==> config.mk <==
export PLATFORM = ihp-sg13g2
export DESIGN_NAME = seg7_scan_ctrl_flat
export DESIGN_NICKNAME = d
export VERILOG_FILES = /design/src/rtl/seg7_pkg.sv /design/src/rtl/seg7_scan_ctrl_if.sv /design/src/rtl/seg7_prescaler.sv /design/src/rtl/seg7_scan_ctrl.sv /design/src/flat_wrapper.sv
export SDC_FILE = /design/constraint.sdc
export NUM_CORES = 1
export LEC_CHECK = 0
export BUFFER_PORTS_ARGS = -buffer_cell sg13g2_buf_2
export CELL_PAD_IN_SITES_DETAIL_PLACEMENT = 0
export CELL_PAD_IN_SITES_GLOBAL_PLACEMENT = 1
export CORE_MARGIN = 20
export CORE_UTILIZATION = 48
export CTS_CLUSTER_DIAMETER = 100
export DETAILED_ROUTE_END_ITERATION = 8
export PLACE_DENSITY = 0.84
export SETUP_SLACK_MARGIN = 0.15
export SKIP_LAST_GASP = 1
export SYNTH_ARGS = -nofsm -noshare
export SYNTH_HDL_FRONTEND = slang
export SYNTH_SLANG_ARGS = --single-unit
==> constraint.sdc <==
create_clock -name clk -period 1.5 [get_ports clk]
set_input_delay 0.3 -clock clk [delete_from_list [all_inputs] [get_ports clk]]
set_output_delay 0.3 -clock clk [all_outputs]
set_load 0.01 [all_outputs]
==> src/rtl/seg7_pkg.sv <==
// Shared definitions for the multiplexed seven-segment scan controller.
// Provides digit geometry, the slot state type and a one-hot helper.
package seg7_pkg;

  localparam int N_DIGITS_DEFAULT = 4;
  localparam int NIB_W            = 4;
  localparam int MAX_DIGITS       = 32;

  typedef enum logic {
    SLOT_DEAD,
    SLOT_ON
  } slot_state_t;

  function automatic logic [MAX_DIGITS-1:0] onehot(input int unsigned idx);
    return MAX_DIGITS'(1) << idx;
  endfunction

endpackage

==> src/rtl/seg7_scan_ctrl_if.sv <==
// Valid/ready load port carrying a full display value into the scan controller.
// The source drives the master side and the controller consumes the slave side.
interface seg7_scan_ctrl_if #(
  parameter int N_DIGITS = seg7_pkg::N_DIGITS_DEFAULT
);
  import seg7_pkg::*;

  logic                      load_valid;
  logic                      load_ready;
  logic [NIB_W*N_DIGITS-1:0] load_data;

  modport master (
    output load_valid,
    output load_data,
    input  load_ready
  );

  modport slave (
    input  load_valid,
    input  load_data,
    output load_ready
  );

endinterface

==> src/rtl/seg7_prescaler.sv <==
// Free-running modulo-PRESCALE counter with a terminal-count strobe.
// Reusable as a time base for any slot-based peripheral.
module seg7_prescaler #(
  parameter  int PRESCALE = 100000,
  localparam int CNT_W    = (PRESCALE > 1) ? $clog2(PRESCALE) : 1
) (
  input  logic             clk,
  input  logic             rst_n,
  output logic [CNT_W-1:0] cnt,
  output logic             tick
);

  if (PRESCALE < 2) begin : g_bad_prescale
    $error("seg7_prescaler: PRESCALE must be at least 2");
  end

  assign tick = (cnt == CNT_W'(PRESCALE - 1));

  always_ff @(posedge clk or negedge rst_n) begin
    if (!rst_n) begin
      cnt <= '0;
    end else if (tick) begin
      cnt <= '0;
    end else begin
      cnt <= cnt + CNT_W'(1);
    end
  end

endmodule

==> src/rtl/seg7_scan_ctrl.sv <==
// Four-digit seven-segment scan controller: slot timing with a blanked dead
// interval, frame-aligned double buffering, per-digit enable and zero blanking.
module seg7_scan_ctrl
  import seg7_pkg::*;
#(
  parameter  int N_DIGITS = N_DIGITS_DEFAULT,
  parameter  int PRESCALE = 100000,
  parameter  int DEAD     = 16,
  localparam int CNT_W    = (PRESCALE > 1) ? $clog2(PRESCALE) : 1,
  localparam int IDX_W    = (N_DIGITS > 1) ? $clog2(N_DIGITS) : 1,
  localparam int DATA_W   = NIB_W * N_DIGITS
) (
  input  logic                clk,
  input  logic                rst_n,
  seg7_scan_ctrl_if.slave     load,
  input  logic [N_DIGITS-1:0] en_mask,
  input  logic                lz_suppress,
  output logic [N_DIGITS-1:0] an,
  output logic [NIB_W-1:0]    nibble,
  output logic                blank,
  output logic                frame_start
);

  if (DEAD >= PRESCALE) begin : g_bad_dead
    $error("seg7_scan_ctrl: DEAD must be smaller than PRESCALE");
  end

  localparam logic [IDX_W-1:0] LAST_IDX = IDX_W'(N_DIGITS - 1);

  logic [CNT_W-1:0]    cnt;
  logic [CNT_W-1:0]    cnt_next;
  logic                tick;
  logic [IDX_W-1:0]    idx;
  slot_state_t         state;
  logic [DATA_W-1:0]   active;
  logic [DATA_W-1:0]   pending;
  logic                pend_flag;
  logic [N_DIGITS-1:0] en_q;
  logic                lz_q;
  logic                boundary;
  logic                accept;
  logic [NIB_W-1:0]    digits     [N_DIGITS];
  logic [N_DIGITS-1:0] suppressed;
  logic [N_DIGITS-1:0] sel;
  logic                lit;
  logic                zero_run;

  seg7_prescaler #(
    .PRESCALE (PRESCALE)
  ) u_prescaler (
    .clk   (clk),
    .rst_n (rst_n),
    .cnt   (cnt),
    .tick  (tick)
  );

  assign cnt_next = tick ? '0 : cnt + CNT_W'(1);
  assign boundary = tick && (idx == LAST_IDX);
  assign accept   = load.load_valid && !pend_flag;

  // Slot sequencing: the dead window is tracked against the counter value the
  // next cycle will see, so the state register lines up exactly with cnt.
  always_ff @(posedge clk or negedge rst_n) begin
    if (!rst_n) begin
      state <= SLOT_DEAD;
      idx   <= '0;
      en_q  <= '0;
      lz_q  <= 1'b0;
    end else begin
      case (state)
        SLOT_DEAD: begin
          if (cnt_next >= CNT_W'(DEAD)) begin
            state <= SLOT_ON;
          end
        end
        SLOT_ON: begin
          if (tick && (DEAD != 0)) begin
            state <= SLOT_DEAD;
          end
        end
        default: state <= SLOT_DEAD;
      endcase

      if (tick) begin
        idx  <= (idx == LAST_IDX) ? '0 : idx + IDX_W'(1);
        en_q <= en_mask;
        lz_q <= lz_suppress;
      end
    end
  end

  // A value accepted on the boundary cycle lands in pending only; active
  // takes pending solely when something was already waiting there.
  always_ff @(posedge clk or negedge rst_n) begin
    if (!rst_n) begin
      active    <= '0;
      pending   <= '0;
      pend_flag <= 1'b0;
    end else begin
      if (boundary && pend_flag) begin
        active <= pending;
      end
      if (accept) begin
        pending   <= load.load_data;
        pend_flag <= 1'b1;
      end else if (boundary) begin
        pend_flag <= 1'b0;
      end
    end
  end

  always_comb begin
    zero_run = 1'b1;
    for (int i = 0; i < N_DIGITS; i++) begin
      digits[i]     = active[NIB_W*(N_DIGITS-1-i) +: NIB_W];
      zero_run      = zero_run && (digits[i] == '0);
      suppressed[i] = lz_q && (i < N_DIGITS - 1) && zero_run;
    end
  end

  always_comb begin
    sel = N_DIGITS'(onehot(32'(idx)));
    lit = (state == SLOT_ON) && en_q[idx] && !suppressed[idx];
    an  = lit ? sel : '0;
  end

  assign nibble          = digits[idx];
  assign blank           = (an == '0);
  assign frame_start     = (idx == '0) && (cnt == '0);
  assign load.load_ready = !pend_flag;

endmodule

==> src/flat_wrapper.sv <==
// flat-port wrapper written by rule: the top's interface ports become plain ports
module seg7_scan_ctrl_flat import seg7_pkg::*;
#(
  parameter  int N_DIGITS = N_DIGITS_DEFAULT,
  parameter  int PRESCALE = 100000,
  parameter  int DEAD     = 16,
  localparam int CNT_W    = (PRESCALE > 1) ? $clog2(PRESCALE) : 1,
  localparam int IDX_W    = (N_DIGITS > 1) ? $clog2(N_DIGITS) : 1,
  localparam int DATA_W   = NIB_W * N_DIGITS
)
  (clk, rst_n, en_mask, lz_suppress, an, nibble, blank, frame_start, load_load_valid, load_load_data, load_load_ready);
  seg7_scan_ctrl_if #(.N_DIGITS(N_DIGITS)) load_i ();
  input  logic clk;
  input  logic rst_n;
  input  logic [N_DIGITS-1:0] en_mask;
  input  logic lz_suppress;
  output logic [N_DIGITS-1:0] an;
  output logic [NIB_W-1:0] nibble;
  output logic blank;
  output logic frame_start;
  input wire logic [$bits(load_i.load_valid)-1:0] load_load_valid;
  input wire logic [$bits(load_i.load_data)-1:0] load_load_data;
  output wire logic [$bits(load_i.load_ready)-1:0] load_load_ready;
  assign load_i.load_valid = load_load_valid;
  assign load_i.load_data = load_load_data;
  assign load_load_ready = load_i.load_ready;
  seg7_scan_ctrl #(.N_DIGITS(N_DIGITS), .PRESCALE(PRESCALE), .DEAD(DEAD)) u_core (.clk(clk), .rst_n(rst_n), .load(load_i), .en_mask(en_mask), .lz_suppress(lz_suppress), .an(an), .nibble(nibble), .blank(blank), .frame_start(frame_start));
endmodule
==> impl_metrics.xml, run 1 <==
<?xml version="1.0" encoding="UTF-8"?>
<metrics>
  <group name="min_path">
    <metric name="hold_path_startpoint" unit="">load_load_data[5]</metric>
    <metric name="hold_path_depth" unit="">2</metric>
    <metric name="worst_hold_path_type" unit="">in2reg</metric>
    <metric name="worstHoldEndpoint" unit="">u_core.pending[5]$_DFFE_PN0P_</metric>
  </group>
  <group name="run_status">
    <metric name="outcome" unit="">finished, violations left</metric>
    <metric name="failed_checks" unit="">fanout limit, setup timing</metric>
  </group>
  <group name="power_and_ir_drop">
    <metric name="power" unit="W">0.00374</metric>
    <metric name="switchingPower" unit="W">0.000532</metric>
    <metric name="power.density_cell_area" unit="nW/um2">620</metric>
    <metric name="ir_worst_vdd" unit="mV">4.57</metric>
    <metric name="power_switching_share" unit="%">14.2</metric>
    <metric name="combinationalPowerShare" unit="%">4.0</metric>
    <metric name="static-leakage-power" unit="nW">255</metric>
    <metric name="p_int" unit="W">0.00321</metric>
    <metric name="p_clk_share" unit="%">33.3</metric>
    <metric name="seq_power_share" unit="%">62.7</metric>
  </group>
  <group name="sta">
    <metric name="fin_ws" unit="ps">-126</metric>
    <metric name="worstMarginPinSlew" unit="ps">421</metric>
    <metric name="period_needed" unit="ps">1630</metric>
    <metric name="achievable-frequency" unit="MHz">615</metric>
    <metric name="final.setup_skew" unit="ps">4.43</metric>
    <metric name="number_of_pins_with_negative_max_slew_slack_in_the_final_report" unit="">0</metric>
    <metric name="min_period_over_period" unit="%">108</metric>
    <metric name="unrepaired_setup_endpoints_after_global_routing" unit="">true</metric>
    <metric name="final_count_of_negative_setup_slack_endpoints" unit="">5</metric>
    <metric name="timing.max_slew.rel_slack" unit="%">83.2</metric>
    <metric name="number_of_max_fanout_violations_in_the_final_report" unit="">1</metric>
    <metric name="finalHoldViolations" unit="">0</metric>
    <metric name="finalHoldWorstSlack" unit="ps">164</metric>
  </group>
  <group name="logic_synthesis">
    <metric name="synth.distinct_cells" unit="">29</metric>
    <metric name="yosysWarningCount" unit="">1</metric>
    <metric name="synth_fp_nets" unit="">228</metric>
    <metric name="synth_area_leaders" unit="">sg13g2_dfrbpq_1, sg13g2_mux2_1, sg13g2_mux4_1</metric>
    <metric name="synth_top_area_share" unit="%">59.1</metric>
    <metric name="synth_seq_cells" unit="">58</metric>
    <metric name="synth_ff_type" unit="">sg13g2_dfrbpq_1</metric>
    <metric name="number_of_cells_produced_by_synthesis" unit="">204</metric>
    <metric name="synth-seq-area-share" unit="%">59.1</metric>
    <metric name="syn_avg_cell_area" unit="um2">23.6</metric>
    <metric name="post-synth-top-area-cell" unit="">sg13g2_dfrbpq_1</metric>
    <metric name="netlist_area" unit="um2">4810</metric>
  </group>
  <group name="placed_design">
    <metric name="detailedPlacementHpwl" unit="mm">5.72</metric>
    <metric name="number_of_port_buffers" unit="">34</metric>
    <metric name="gpl.final_weighted_congestion" unit="">0.512</metric>
    <metric name="dp_cells" unit="">265</metric>
  </group>
  <group name="route">
    <metric name="wire_per_inst" unit="um">25.0</metric>
    <metric name="route.metal4.wl" unit="um">255</metric>
    <metric name="antenna_left" unit="">0</metric>
    <metric name="drt_pass1_iterations" unit="">4</metric>
    <metric name="totalWireLength" unit="mm">7.71</metric>
    <metric name="drtIter0Drc" unit="">118</metric>
    <metric name="vias" unit="">1875</metric>
    <metric name="drt_drc_violations_left" unit="">0</metric>
    <metric name="drt-vias-per-instance" unit="">6.09</metric>
    <metric name="metal2_length" unit="mm">4.03</metric>
    <metric name="detailroute.wirelength.metal3" unit="mm">3.42</metric>
  </group>
  <group name="critical_path">
    <metric name="slowest_delay" unit="ps">220</metric>
    <metric name="regToRegSetupSlack" unit="ps">220</metric>
    <metric name="worst-endpoint-required" unit="ps">1200</metric>
    <metric name="cp_slowest_cell" unit="">sg13g2_nand3_1</metric>
    <metric name="worstSetupStartpointType" unit="">flip-flop</metric>
    <metric name="timing.rr.end" unit="">u_core.active[1]$_DFFE_PN0P_</metric>
    <metric name="timing.rr.start" unit="">u_core.u_prescaler.cnt[14]$_DFF_PN0_</metric>
    <metric name="worst-r2r-cell-count" unit="">8</metric>
    <metric name="cp_max_fo" unit="">5</metric>
    <metric name="cp.arrival" unit="ps">1330</metric>
    <metric name="setup.worst_path.class" unit="">reg2out</metric>
    <metric name="cp_cell_sequence" unit="">buf_8 -&gt; mux4_1 -&gt; nand3_1 -&gt; nor3_1 -&gt; buf_2</metric>
    <metric name="crit_path_end_kind" unit="">output pin</metric>
  </group>
  <group name="grt">
    <metric name="antenna_found_initial" unit="">0</metric>
    <metric name="grt_usage" unit="%">5.67</metric>
    <metric name="gr-total-overflow" unit="">0</metric>
    <metric name="grt_start_max_net_pins" unit="">17</metric>
    <metric name="grt_pass1_wl" unit="mm">12.2</metric>
    <metric name="grt_pass1_vias" unit="">1992</metric>
  </group>
  <group name="cts">
    <metric name="clock_latency" unit="ps">320</metric>
    <metric name="clkSinkCount" unit="">58</metric>
    <metric name="clk_pin_slew_worst_paths" unit="ps">30</metric>
    <metric name="ctsRootBufferMaster" unit="">sg13g2_buf_4</metric>
    <metric name="cts_buffers" unit="">17</metric>
    <metric name="cts_tree" unit="">done</metric>
    <metric name="depth_of_the_cts_h_tree" unit="">4</metric>
    <metric name="cts_hold_buffers" unit="">0</metric>
    <metric name="clockBufferDepth" unit="">2</metric>
  </group>
  <group name="floorplanning">
    <metric name="ioPinCount" unit="">35</metric>
    <metric name="placement_rows" unit="">25</metric>
    <metric name="tap_cells" unit="">0</metric>
    <metric name="fp.dieArea" unit="um2">19600</metric>
    <metric name="die_width" unit="um">140</metric>
    <metric name="die_height" unit="um">140</metric>
    <metric name="starting_density_of_the_core" unit="%">50.9</metric>
    <metric name="core_region_area" unit="um2">9430</metric>
  </group>
  <group name="layout">
    <metric name="layout-drive-gt1-share" unit="%">27.9</metric>
    <metric name="nets" unit="">328</metric>
    <metric name="layout-area-overhead-vs-synth" unit="%">25.5</metric>
    <metric name="antenna-diode-count" unit="">0</metric>
    <metric name="stdcell_count" unit="">308</metric>
  </group>
  <group name="run">
    <metric name="drv_cap" unit="">0</metric>
  </group>
</metrics>
## critical path, delay by kind of cell (launching register included)
kind / cells / cell delay, ps
and+or+nand+nor: 2 / 390
buffers and inverters: 2 / 220
DFF: 1 / 210
muxes: 1 / 200
## power groups by stage
stage	registers, W	clock network [W]	logic [W]
final	0.00235	0.00125	0.000149
after global routing	0.00236	0.00134	0.000165
after CTS	0.00235	0.00127	0.000150
after detailed placement	0.00237	0	0.000150
after global placement	0.00237	0	0.000147
after floorplan	0.00235	0	0.0000940
## Yosys cell counts (all sizes together), types with 4 or more instances
| cell type | instances |
|---|---|
| dfrbpq | 58 |
| mux2 | 38 |
| xnor2 | 11 |
| nand3 | 10 |
| nor3 | 10 |
| buf | 9 |
| nand2 | 9 |
| inv | 7 |
| nand4 | 7 |
| nor4 | 7 |
| nor2 | 6 |
| mux4 | 5 |
| and4 | 4 |
| o21ai | 4 |
| xor2 | 4 |
## cells in the final DEF (no fill, tap or decap), drive strengths merged
master	Yosys	layout
inv	7	13
buf	9	107
nor4	7	7
nand2	9	9
o21ai	4	4
nand3	10	10
nor2b	1	1
a21o	2	2
or3	1	1
mux2	38	38
a221oi	1	1
nand2b	1	1
a21oi	2	2
dfrbpq	58	58
and4	4	4
nor3	10	10
mux4	5	5
or2	2	2
xnor2	11	11
or4	3	3
and2	1	1
nand3b	1	1
nand4	7	7
xor2	4	4
nor2	6	6
## how the worst max path moves through the flow
stage / slack, ps / endpoint / startpoint / depth (start not counted)
final: -130 / an[0] / u_core.idx[0]$_DFFE_PN0P_ / 5
after global routing: -200 / an[0] / u_core.idx[1]$_DFFE_PN0P_ / 5
after CTS: -70 / an[2] / u_core.active[4]$_DFFE_PN0P_ / 6
after detailed placement: 90 / u_core.active[9]$_DFFE_PN0P_ / u_core.u_prescaler.cnt[12]$_DFF_PN0_ / 7
after global placement: 130 / u_core.active[4]$_DFFE_PN0P_ / u_core.u_prescaler.cnt[12]$_DFF_PN0_ / 7
after floorplan: 160 / u_core.active[15]$_DFFE_PN0P_ / u_core.u_prescaler.cnt[5]$_DFF_PN0_ / 8
## state kept, by name, summed over array words and instances (netlist names)
name                    flops
u_core.pending             16
u_core.u_prescaler.cnt     17
u_core.state                1
u_core.en_q                 4
u_core.pend_flag            1
u_core.active              16
u_core.lz_q                 1
u_core.idx                  2
## cells by family (layout without fill, tap and decap cells)
logic type,Yosys count,count (layout),share of synthesized area [%]
buffers and inverters,16,120,2.98
xor gates and xnor gates,15,15,4.53
muxes,43,43,18.3
AOI/OAI and AO/OA,9,9,1.96
DFF,58,58,59.1
and+or+nand+nor,63,63,13.1
## timing repair
action | 4_1_cts | 5_1_grt
endpoints found under the setup margin | 27 | 28
setup buffers | 5 | 15
gates resized for setup | 18 | 16
pin swaps | 6 | 6
## stage by stage
| stage | setup TNS, ps | setup slack (ps) | util [%] | instance area [um2] |
|---|---|---|---|---|
| finish | -413 | -126 | 63.9 | 6030 |
| global route | -856 | -198 | 63.9 | 6030 |
| CTS | -253 | -73.8 | 62.1 | 5860 |
| detailed placement | 0 | 92.8 | 56.2 | 5300 |
| global placement | 0 | 131 | 56.2 | 5300 |
| floorplan | 0 | 160 | - | 4810 |
## layer usage
layer	up-vias	global-route usage (%)	part of all wire [%]
Metal1	1011	-	-
Metal2	824	14.0	52
Metal3	40	9.18	44
Metal4	0	0.119	3.3
Metal5	-	0	0
## area by class of cell
class | count | area (um2)
fill | 454 | 3400
inverter | 7 | 38.1
clock inverter | 6 | 32.7
multi-input combinational | 130 | 1880
sequential | 58 | 2860
clock buffer | 17 | 392
timing repair buffer | 90 | 827
Note: power is estimated with default switching activity, not from simulation.
==> run 2, diff against run 1 <==
CORE_ASPECT_RATIO = 0.75   (was default)
==> impl_metrics.xml, run 2 (synthesis gave the netlist of run 1 again) <==
<?xml version="1.0" encoding="UTF-8"?>
<metrics>
  <group name="grt">
    <metric name="grt_usage" unit="%">6.12</metric>
    <metric name="grt_start_max_net_pins" unit="">17</metric>
    <metric name="gr-total-overflow" unit="">0</metric>
    <metric name="grt_pass1_wl" unit="mm">13.1</metric>
    <metric name="grt_pass1_vias" unit="">2040</metric>
    <metric name="antenna_found_initial" unit="">0</metric>
  </group>
  <group name="layout">
    <metric name="layout-area-overhead-vs-synth" unit="%">24.1</metric>
    <metric name="final_common_cell" unit="">sg13g2_dfrbpq_1</metric>
    <metric name="antenna-diode-count" unit="">0</metric>
    <metric name="mostFrequentLayoutCells" unit="">sg13g2_dfrbpq_1, sg13g2_buf_2, sg13g2_mux2_1, sg13g2_buf_1, sg13g2_buf_8</metric>
    <metric name="most_flops_register" unit="">u_core.u_prescaler.cnt</metric>
    <metric name="layout.filler_cells" unit="">449</metric>
    <metric name="nets" unit="">323</metric>
    <metric name="stdcell_count" unit="">303</metric>
    <metric name="max_ffs_per_register" unit="">17</metric>
    <metric name="registers_with_the_highest_flip_flop_counts" unit="">u_core.u_prescaler.cnt x17, u_core.active x16, u_core.pending x16</metric>
    <metric name="layout-drive-gt1-share" unit="%">27.1</metric>
  </group>
  <group name="route">
    <metric name="drt_pass1_iterations" unit="">4</metric>
    <metric name="totalWireLength" unit="mm">8.40</metric>
    <metric name="drtIter0Drc" unit="">64</metric>
    <metric name="wire_per_inst" unit="um">27.7</metric>
    <metric name="drt_drc_violations_left" unit="">0</metric>
    <metric name="antenna_left" unit="">0</metric>
    <metric name="drt-vias-per-instance" unit="">6.01</metric>
    <metric name="vias" unit="">1821</metric>
  </group>
  <group name="cts">
    <metric name="ctsRootBufferMaster" unit="">sg13g2_buf_4</metric>
    <metric name="clockBufferDepth" unit="">2</metric>
    <metric name="clkSinkCount" unit="">58</metric>
    <metric name="depth_of_the_cts_h_tree" unit="">4</metric>
    <metric name="clk_pin_slew_worst_paths" unit="ps">30</metric>
    <metric name="cts_buffers" unit="">17</metric>
    <metric name="cts_tree" unit="">done</metric>
    <metric name="clock_latency" unit="ps">330</metric>
  </group>
  <group name="sta">
    <metric name="final.setup_skew" unit="ps">2.24</metric>
    <metric name="final_count_of_negative_setup_slack_endpoints" unit="">5</metric>
    <metric name="achievable-frequency" unit="MHz">634</metric>
    <metric name="finalHoldViolations" unit="">0</metric>
    <metric name="number_of_pins_with_negative_max_slew_slack_in_the_final_report" unit="">0</metric>
    <metric name="timing.max_slew.rel_slack" unit="%">89.8</metric>
    <metric name="number_of_max_fanout_violations_in_the_final_report" unit="">1</metric>
    <metric name="period_needed" unit="ps">1580</metric>
    <metric name="fin_ws" unit="ps">-76.2</metric>
    <metric name="min_period_over_period" unit="%">105</metric>
    <metric name="unrepaired_setup_endpoints_after_global_routing" unit="">true</metric>
    <metric name="finalHoldWorstSlack" unit="ps">160</metric>
    <metric name="worstMarginPinSlew" unit="ps">255</metric>
  </group>
  <group name="run">
    <metric name="drv_cap" unit="">0</metric>
  </group>
  <group name="floorplanning">
    <metric name="ioPinCount" unit="">35</metric>
    <metric name="placement_rows" unit="">22</metric>
    <metric name="fp.dieArea" unit="um2">19700</metric>
    <metric name="tap_cells" unit="">0</metric>
    <metric name="starting_density_of_the_core" unit="%">50.2</metric>
    <metric name="die_height" unit="um">127</metric>
    <metric name="die_width" unit="um">156</metric>
    <metric name="core_region_area" unit="um2">9580</metric>
  </group>
  <group name="critical_path">
    <metric name="worstPathBufferInverterCount" unit="">2</metric>
    <metric name="critical_path_s_top_delay_family" unit="">simple AND/OR/NAND/NOR gates</metric>
    <metric name="setup.worst_path.class" unit="">reg2out</metric>
    <metric name="cp_slowest_cell" unit="">sg13g2_or4_1</metric>
    <metric name="crit_path_end_kind" unit="">output pin</metric>
    <metric name="worst-endpoint-required" unit="ps">1200</metric>
    <metric name="cp_cell_sequence" unit="">or4_1 -&gt; o21ai_1 -&gt; nand4_1 -&gt; nand3_1 -&gt; buf_2 -&gt; nor3_2 -&gt; buf_2</metric>
    <metric name="worstSetupStartpointType" unit="">flip-flop</metric>
    <metric name="critical-path-top-cell-by-count" unit="">sg13g2_buf_2</metric>
    <metric name="cp_max_fo" unit="">5</metric>
    <metric name="cp.arrival" unit="ps">1280</metric>
    <metric name="slowest_delay" unit="ps">210</metric>
  </group>
  <group name="power_and_ir_drop">
    <metric name="static-leakage-power" unit="nW">270</metric>
    <metric name="power.density_cell_area" unit="nW/um2">630</metric>
    <metric name="ir_worst_vdd" unit="mV">5.66</metric>
  </group>
  <group name="placed_design">
    <metric name="detailedPlacementHpwl" unit="mm">6.18</metric>
    <metric name="number_of_port_buffers" unit="">34</metric>
    <metric name="dp_cells" unit="">263</metric>
    <metric name="gpl.final_weighted_congestion" unit="">0.491</metric>
  </group>
  <group name="run_status">
    <metric name="failed_checks" unit="">fanout limit, setup timing</metric>
    <metric name="outcome" unit="">finished, violations left</metric>
  </group>
  <group name="min_path">
    <metric name="worst_hold_path_type" unit="">in2reg</metric>
  </group>
</metrics>
run 2: cell count changes in the layout (fill, tap and decap cells not counted), moves of 2 or more:
| cell | delta |
|---|---|
| sg13g2_nor3_1 | -2 |
| sg13g2_nor3_2 | +2 |
| sg13g2_dfrbpq_2 | -5 |
| sg13g2_buf_8 | -4 |
| sg13g2_buf_1 | -4 |
| sg13g2_buf_4 | +3 |
| sg13g2_dfrbpq_1 | +5 |
run 2: stage by stage:
| step | power, W | instance area, um2 | util (%) | setup WS [ps] | TNS [ps] |
|---|---|---|---|---|---|
| after floorplan | 0.00244 | 4810 | - | 160 | 0 |
| after global placement | 0.00252 | 5260 | 54.9 | 164 | 0 |
| after detailed placement | 0.00252 | 5260 | 54.9 | 132 | 0 |
| after CTS | 0.00378 | 5850 | 61.0 | -78.8 | -352 |
| after global routing | 0.00387 | 5970 | 62.3 | -172 | -924 |
| final | 0.00376 | 5970 | 62.3 | -76.2 | -336 |
run 2: metal layers:
| metal | GRT usage [%] | vias to the layer above | wire (um) |
|---|---|---|---|
| Metal1 | - | 985 | - |
| Metal4 | 0 | 0 | 56 |
| Metal3 | 10.6 | 16 | 3960 |
| Metal2 | 14.3 | 820 | 4390 |
| Metal5 | 0 | - | 0 |
run 2: worst paths after layout:
| path | from | to | slack (ps) | depth (start not counted) |
|---|---|---|---|---|
| setup reg to reg | u_core.u_prescaler.cnt[8]$_DFF_PN0_ | u_core.active[5]$_DFFE_PN0P_ | 140 | 8 |
| min in group asynchronous | rst_n | u_core.active[1]$_DFFE_PN0P_ | 190 | 1 |
| max in group asynchronous | rst_n | u_core.u_prescaler.cnt[4]$_DFF_PN0_ | 860 | 3 |
| hold reg to reg | u_core.u_prescaler.cnt[0]$_DFF_PN0_ | u_core.u_prescaler.cnt[0]$_DFF_PN0_ | 290 | 1 |
| setup / recovery | u_core.idx[0]$_DFFE_PN0P_ | an[3] | -80 | 7 |
| hold / removal | lz_suppress | u_core.lz_q$_DFFE_PN0P_ | 160 | 2 |
run 2: what timing repair did:
item / in CTS / in global routing
pin swaps: 6 / 7
hold buffers: 0 / 0
gates resized for setup: 16 / 14
setup buffers: 10 / 7
endpoints found under the setup margin: 11 / 39
run 2: final cells by class:
class | count | area [um2] | share of cell area [%]
Clock buffer | 17 | 392 | 6.57
Clock inverter | 6 | 32.7 | 0.547
Timing Repair Buffer | 85 | 748 | 12.5
Sequential cell | 58 | 2850 | 47.8
Multi-Input combinational cell | 130 | 1900 | 31.9
Inverter | 7 | 38.1 | 0.639
run 2: worst reg2reg max path, delay by kind of cell, from the launching register on:
family | cells | stage delay (ps)
AND/OR/NAND/NOR | 4 | 530
buffers and inverters | 3 | 350
flip-flops | 1 | 210
multiplexers | 1 | 150
run 2: power breakdown:
group / switching (W) / internal [W] / total, W
Sequential: 0.0000586 / 0.00229 / 0.00235
Clock: 0.000445 / 0.000813 / 0.00126
Combinational: 0.0000472 / 0.000101 / 0.000148
==> run 3, diff against run 2 <==
CORE_UTILIZATION = 49   (was 48)
CTS_BUF_LIST = sg13g2_buf_4   (was default)
PLACE_DENSITY = 0.85   (was 0.84)
REMOVE_ABC_BUFFERS = 1   (was default)
SLEW_MARGIN = 30   (was default)
==> impl_metrics.xml, run 3 (synthesis gave the netlist of run 1 again) <==
<?xml version="1.0" encoding="UTF-8"?>
<metrics>
  <group name="sta">
    <metric name="unrepaired_setup_endpoints_after_global_routing" unit="">true</metric>
    <metric name="finalHoldViolations" unit="">0</metric>
    <metric name="timing.max_slew.rel_slack" unit="%">91.3</metric>
    <metric name="final.setup_skew" unit="ps">5.93</metric>
    <metric name="number_of_pins_with_negative_max_slew_slack_in_the_final_report" unit="">0</metric>
    <metric name="min_period_over_period" unit="%">102</metric>
    <metric name="period_needed" unit="ps">1520</metric>
    <metric name="final_count_of_negative_setup_slack_endpoints" unit="">4</metric>
    <metric name="achievable-frequency" unit="MHz">656</metric>
    <metric name="fin_ws" unit="ps">-24.2</metric>
    <metric name="number_of_max_fanout_violations_in_the_final_report" unit="">1</metric>
    <metric name="setup_tns" unit="ps">-85.8</metric>
    <metric name="worstMarginPinSlew" unit="ps">218</metric>
  </group>
  <group name="route">
    <metric name="antenna_left" unit="">0</metric>
    <metric name="drt_drc_violations_left" unit="">0</metric>
    <metric name="drt-vias-per-instance" unit="">6.12</metric>
    <metric name="drt_pass1_iterations" unit="">4</metric>
    <metric name="detailroute.wirelength.metal3" unit="mm">3.81</metric>
    <metric name="totalWireLength" unit="mm">8.17</metric>
    <metric name="route.metal4.wl" unit="um">63</metric>
    <metric name="wire_per_inst" unit="um">27.1</metric>
    <metric name="vias" unit="">1849</metric>
    <metric name="metal2_length" unit="mm">4.29</metric>
    <metric name="drtIter0Drc" unit="">61</metric>
  </group>
  <group name="cts">
    <metric name="cts_buffers" unit="">17</metric>
    <metric name="clkSinkCount" unit="">58</metric>
    <metric name="clock_latency" unit="ps">280</metric>
    <metric name="cts_hold_buffers" unit="">0</metric>
    <metric name="ctsRootBufferMaster" unit="">sg13g2_buf_4</metric>
    <metric name="cts_tree" unit="">done</metric>
    <metric name="clockBufferDepth" unit="">2</metric>
    <metric name="depth_of_the_cts_h_tree" unit="">4</metric>
    <metric name="clk_pin_slew_worst_paths" unit="ps">40</metric>
  </group>
  <group name="layout">
    <metric name="most_flops_register" unit="">u_core.u_prescaler.cnt</metric>
    <metric name="final_common_cell" unit="">sg13g2_dfrbpq_1</metric>
    <metric name="nets" unit="">322</metric>
    <metric name="layout-area-overhead-vs-synth" unit="%">21.0</metric>
    <metric name="antenna-diode-count" unit="">0</metric>
    <metric name="layout-drive-gt1-share" unit="%">27.8</metric>
    <metric name="layout.filler_cells" unit="">463</metric>
    <metric name="mostFrequentLayoutCells" unit="">sg13g2_dfrbpq_1, sg13g2_buf_2, sg13g2_mux2_1</metric>
    <metric name="max_ffs_per_register" unit="">17</metric>
    <metric name="registers_with_the_highest_flip_flop_counts" unit="">u_core.u_prescaler.cnt x17, u_core.active x16, u_core.pending x16</metric>
  </group>
  <group name="floorplanning">
    <metric name="starting_density_of_the_core" unit="%">53.2</metric>
    <metric name="die_height" unit="um">126</metric>
    <metric name="placement_rows" unit="">21</metric>
    <metric name="fp.dieArea" unit="um2">19400</metric>
    <metric name="die_width" unit="um">154</metric>
    <metric name="ioPinCount" unit="">35</metric>
    <metric name="core_region_area" unit="um2">9030</metric>
    <metric name="tap_cells" unit="">0</metric>
  </group>
  <group name="critical_path">
    <metric name="worstSetupStartpointType" unit="">flip-flop</metric>
    <metric name="worst-endpoint-required" unit="ps">1200</metric>
    <metric name="setup.worst_path.class" unit="">reg2out</metric>
    <metric name="cp.arrival" unit="ps">1220</metric>
    <metric name="crit_path_end_kind" unit="">output pin</metric>
    <metric name="cp_max_fo" unit="">5</metric>
  </group>
  <group name="grt">
    <metric name="grt_usage" unit="%">5.95</metric>
    <metric name="grt_pass1_wl" unit="mm">12.8</metric>
    <metric name="grt_pass1_vias" unit="">1990</metric>
    <metric name="antenna_found_initial" unit="">0</metric>
    <metric name="grt_start_max_net_pins" unit="">17</metric>
    <metric name="gr-total-overflow" unit="">0</metric>
  </group>
  <group name="run_status">
    <metric name="outcome" unit="">finished, violations left</metric>
    <metric name="failed_checks" unit="">fanout limit, setup timing</metric>
  </group>
  <group name="placed_design">
    <metric name="gpl.final_weighted_congestion" unit="">0.501</metric>
    <metric name="number_of_port_buffers" unit="">34</metric>
    <metric name="detailedPlacementHpwl" unit="mm">6.16</metric>
  </group>
  <group name="min_path">
    <metric name="worst_hold_path_type" unit="">in2async</metric>
  </group>
  <group name="run">
    <metric name="drv_cap" unit="">0</metric>
  </group>
  <group name="power_and_ir_drop">
    <metric name="static-leakage-power" unit="nW">230</metric>
    <metric name="power.density_cell_area" unit="nW/um2">566</metric>
    <metric name="ir_worst_vdd" unit="mV">4.60</metric>
    <metric name="power" unit="W">0.00329</metric>
  </group>
</metrics>
==> run 3: cell count changes in the layout (fill, tap and decap cells not counted), sizes merged <==
cell  before  now
buf      102  101
==> run 3: timing repair <==
action,in CTS,in global routing
gates resized for setup,9,16
pin swaps,3,11
endpoints found under the setup margin,14,31
setup buffers,4,12
==> run 3: through the flow <==
step	util, %	worst slack [ps]	std cells	hold slack [ps]	instance area, um2
4_1_cts	62.5	-27.3	290	201	5640
5_1_grt	64.4	-116	302	187	5810
3_5_place_dp	58.4	149	263	297	5280
2_1_floorplan	-	-556	195	270	4700
6_report	64.4	-24.2	302	207	5810
3_3_place_gp	58.4	183	263	288	5280
==> run 3: power by group <==
part / internal (W) / switching [W]
clock: 0.000422 / 0.000364
combinational: 0.000102 / 0.0000528
sequential: 0.00229 / 0.0000572
total: 0.00281 / 0.000474
==> run 3: area by class of cell <==
| class | instances | area [um2] | area share [%] |
|---|---|---|---|
| Sequential cell | 58 | 2850 | 49.1 |
| Clock buffer | 17 | 247 | 4.24 |
| Multi-Input combinational cell | 130 | 1920 | 33.0 |
| Inverter | 7 | 38.1 | 0.655 |
| Clock inverter | 6 | 32.7 | 0.562 |
| Timing Repair Buffer | 84 | 726 | 12.5 |
==> run 3: final timing paths <==
check	startpoint	slack (ps)	cells after the start	end
min reg2reg	u_core.u_prescaler.cnt[0]$_DFF_PN0_	300	1	u_core.u_prescaler.cnt[0]$_DFF_PN0_
min in group clk	load_load_data[7]	210	2	u_core.pending[7]$_DFFE_PN0P_
min	rst_n	210	1	u_core.u_prescaler.cnt[4]$_DFF_PN0_
max in group asynchronous	rst_n	790	3	u_core.pending[14]$_DFFE_PN0P_
max	u_core.idx[0]$_DFFE_PN0P_	-20	7	an[0]
max reg2reg	u_core.u_prescaler.cnt[8]$_DFF_PN0_	240	6	u_core.active[11]$_DFFE_PN0P_
==> run 3: metal layers <==
metal | share of wire [%] | track usage [%] | vias up
Metal5 | 0.18 | 0 | -
Metal2 | 52 | 14.1 | 843
Metal3 | 47 | 10.2 | 15
Metal4 | 0.77 | 0 | 2
Metal1 | - | - | 989
==> run 3: critical path: stages (launching register included) <==
cell and delay, ps:
sg13g2_dfrbpq_2 210, sg13g2_or4_1 220, sg13g2_o21ai_1 100, sg13g2_nand4_1 100, sg13g2_nand3_1 80, sg13g2_buf_4 120, sg13g2_nor3_2 30, sg13g2_buf_2 90
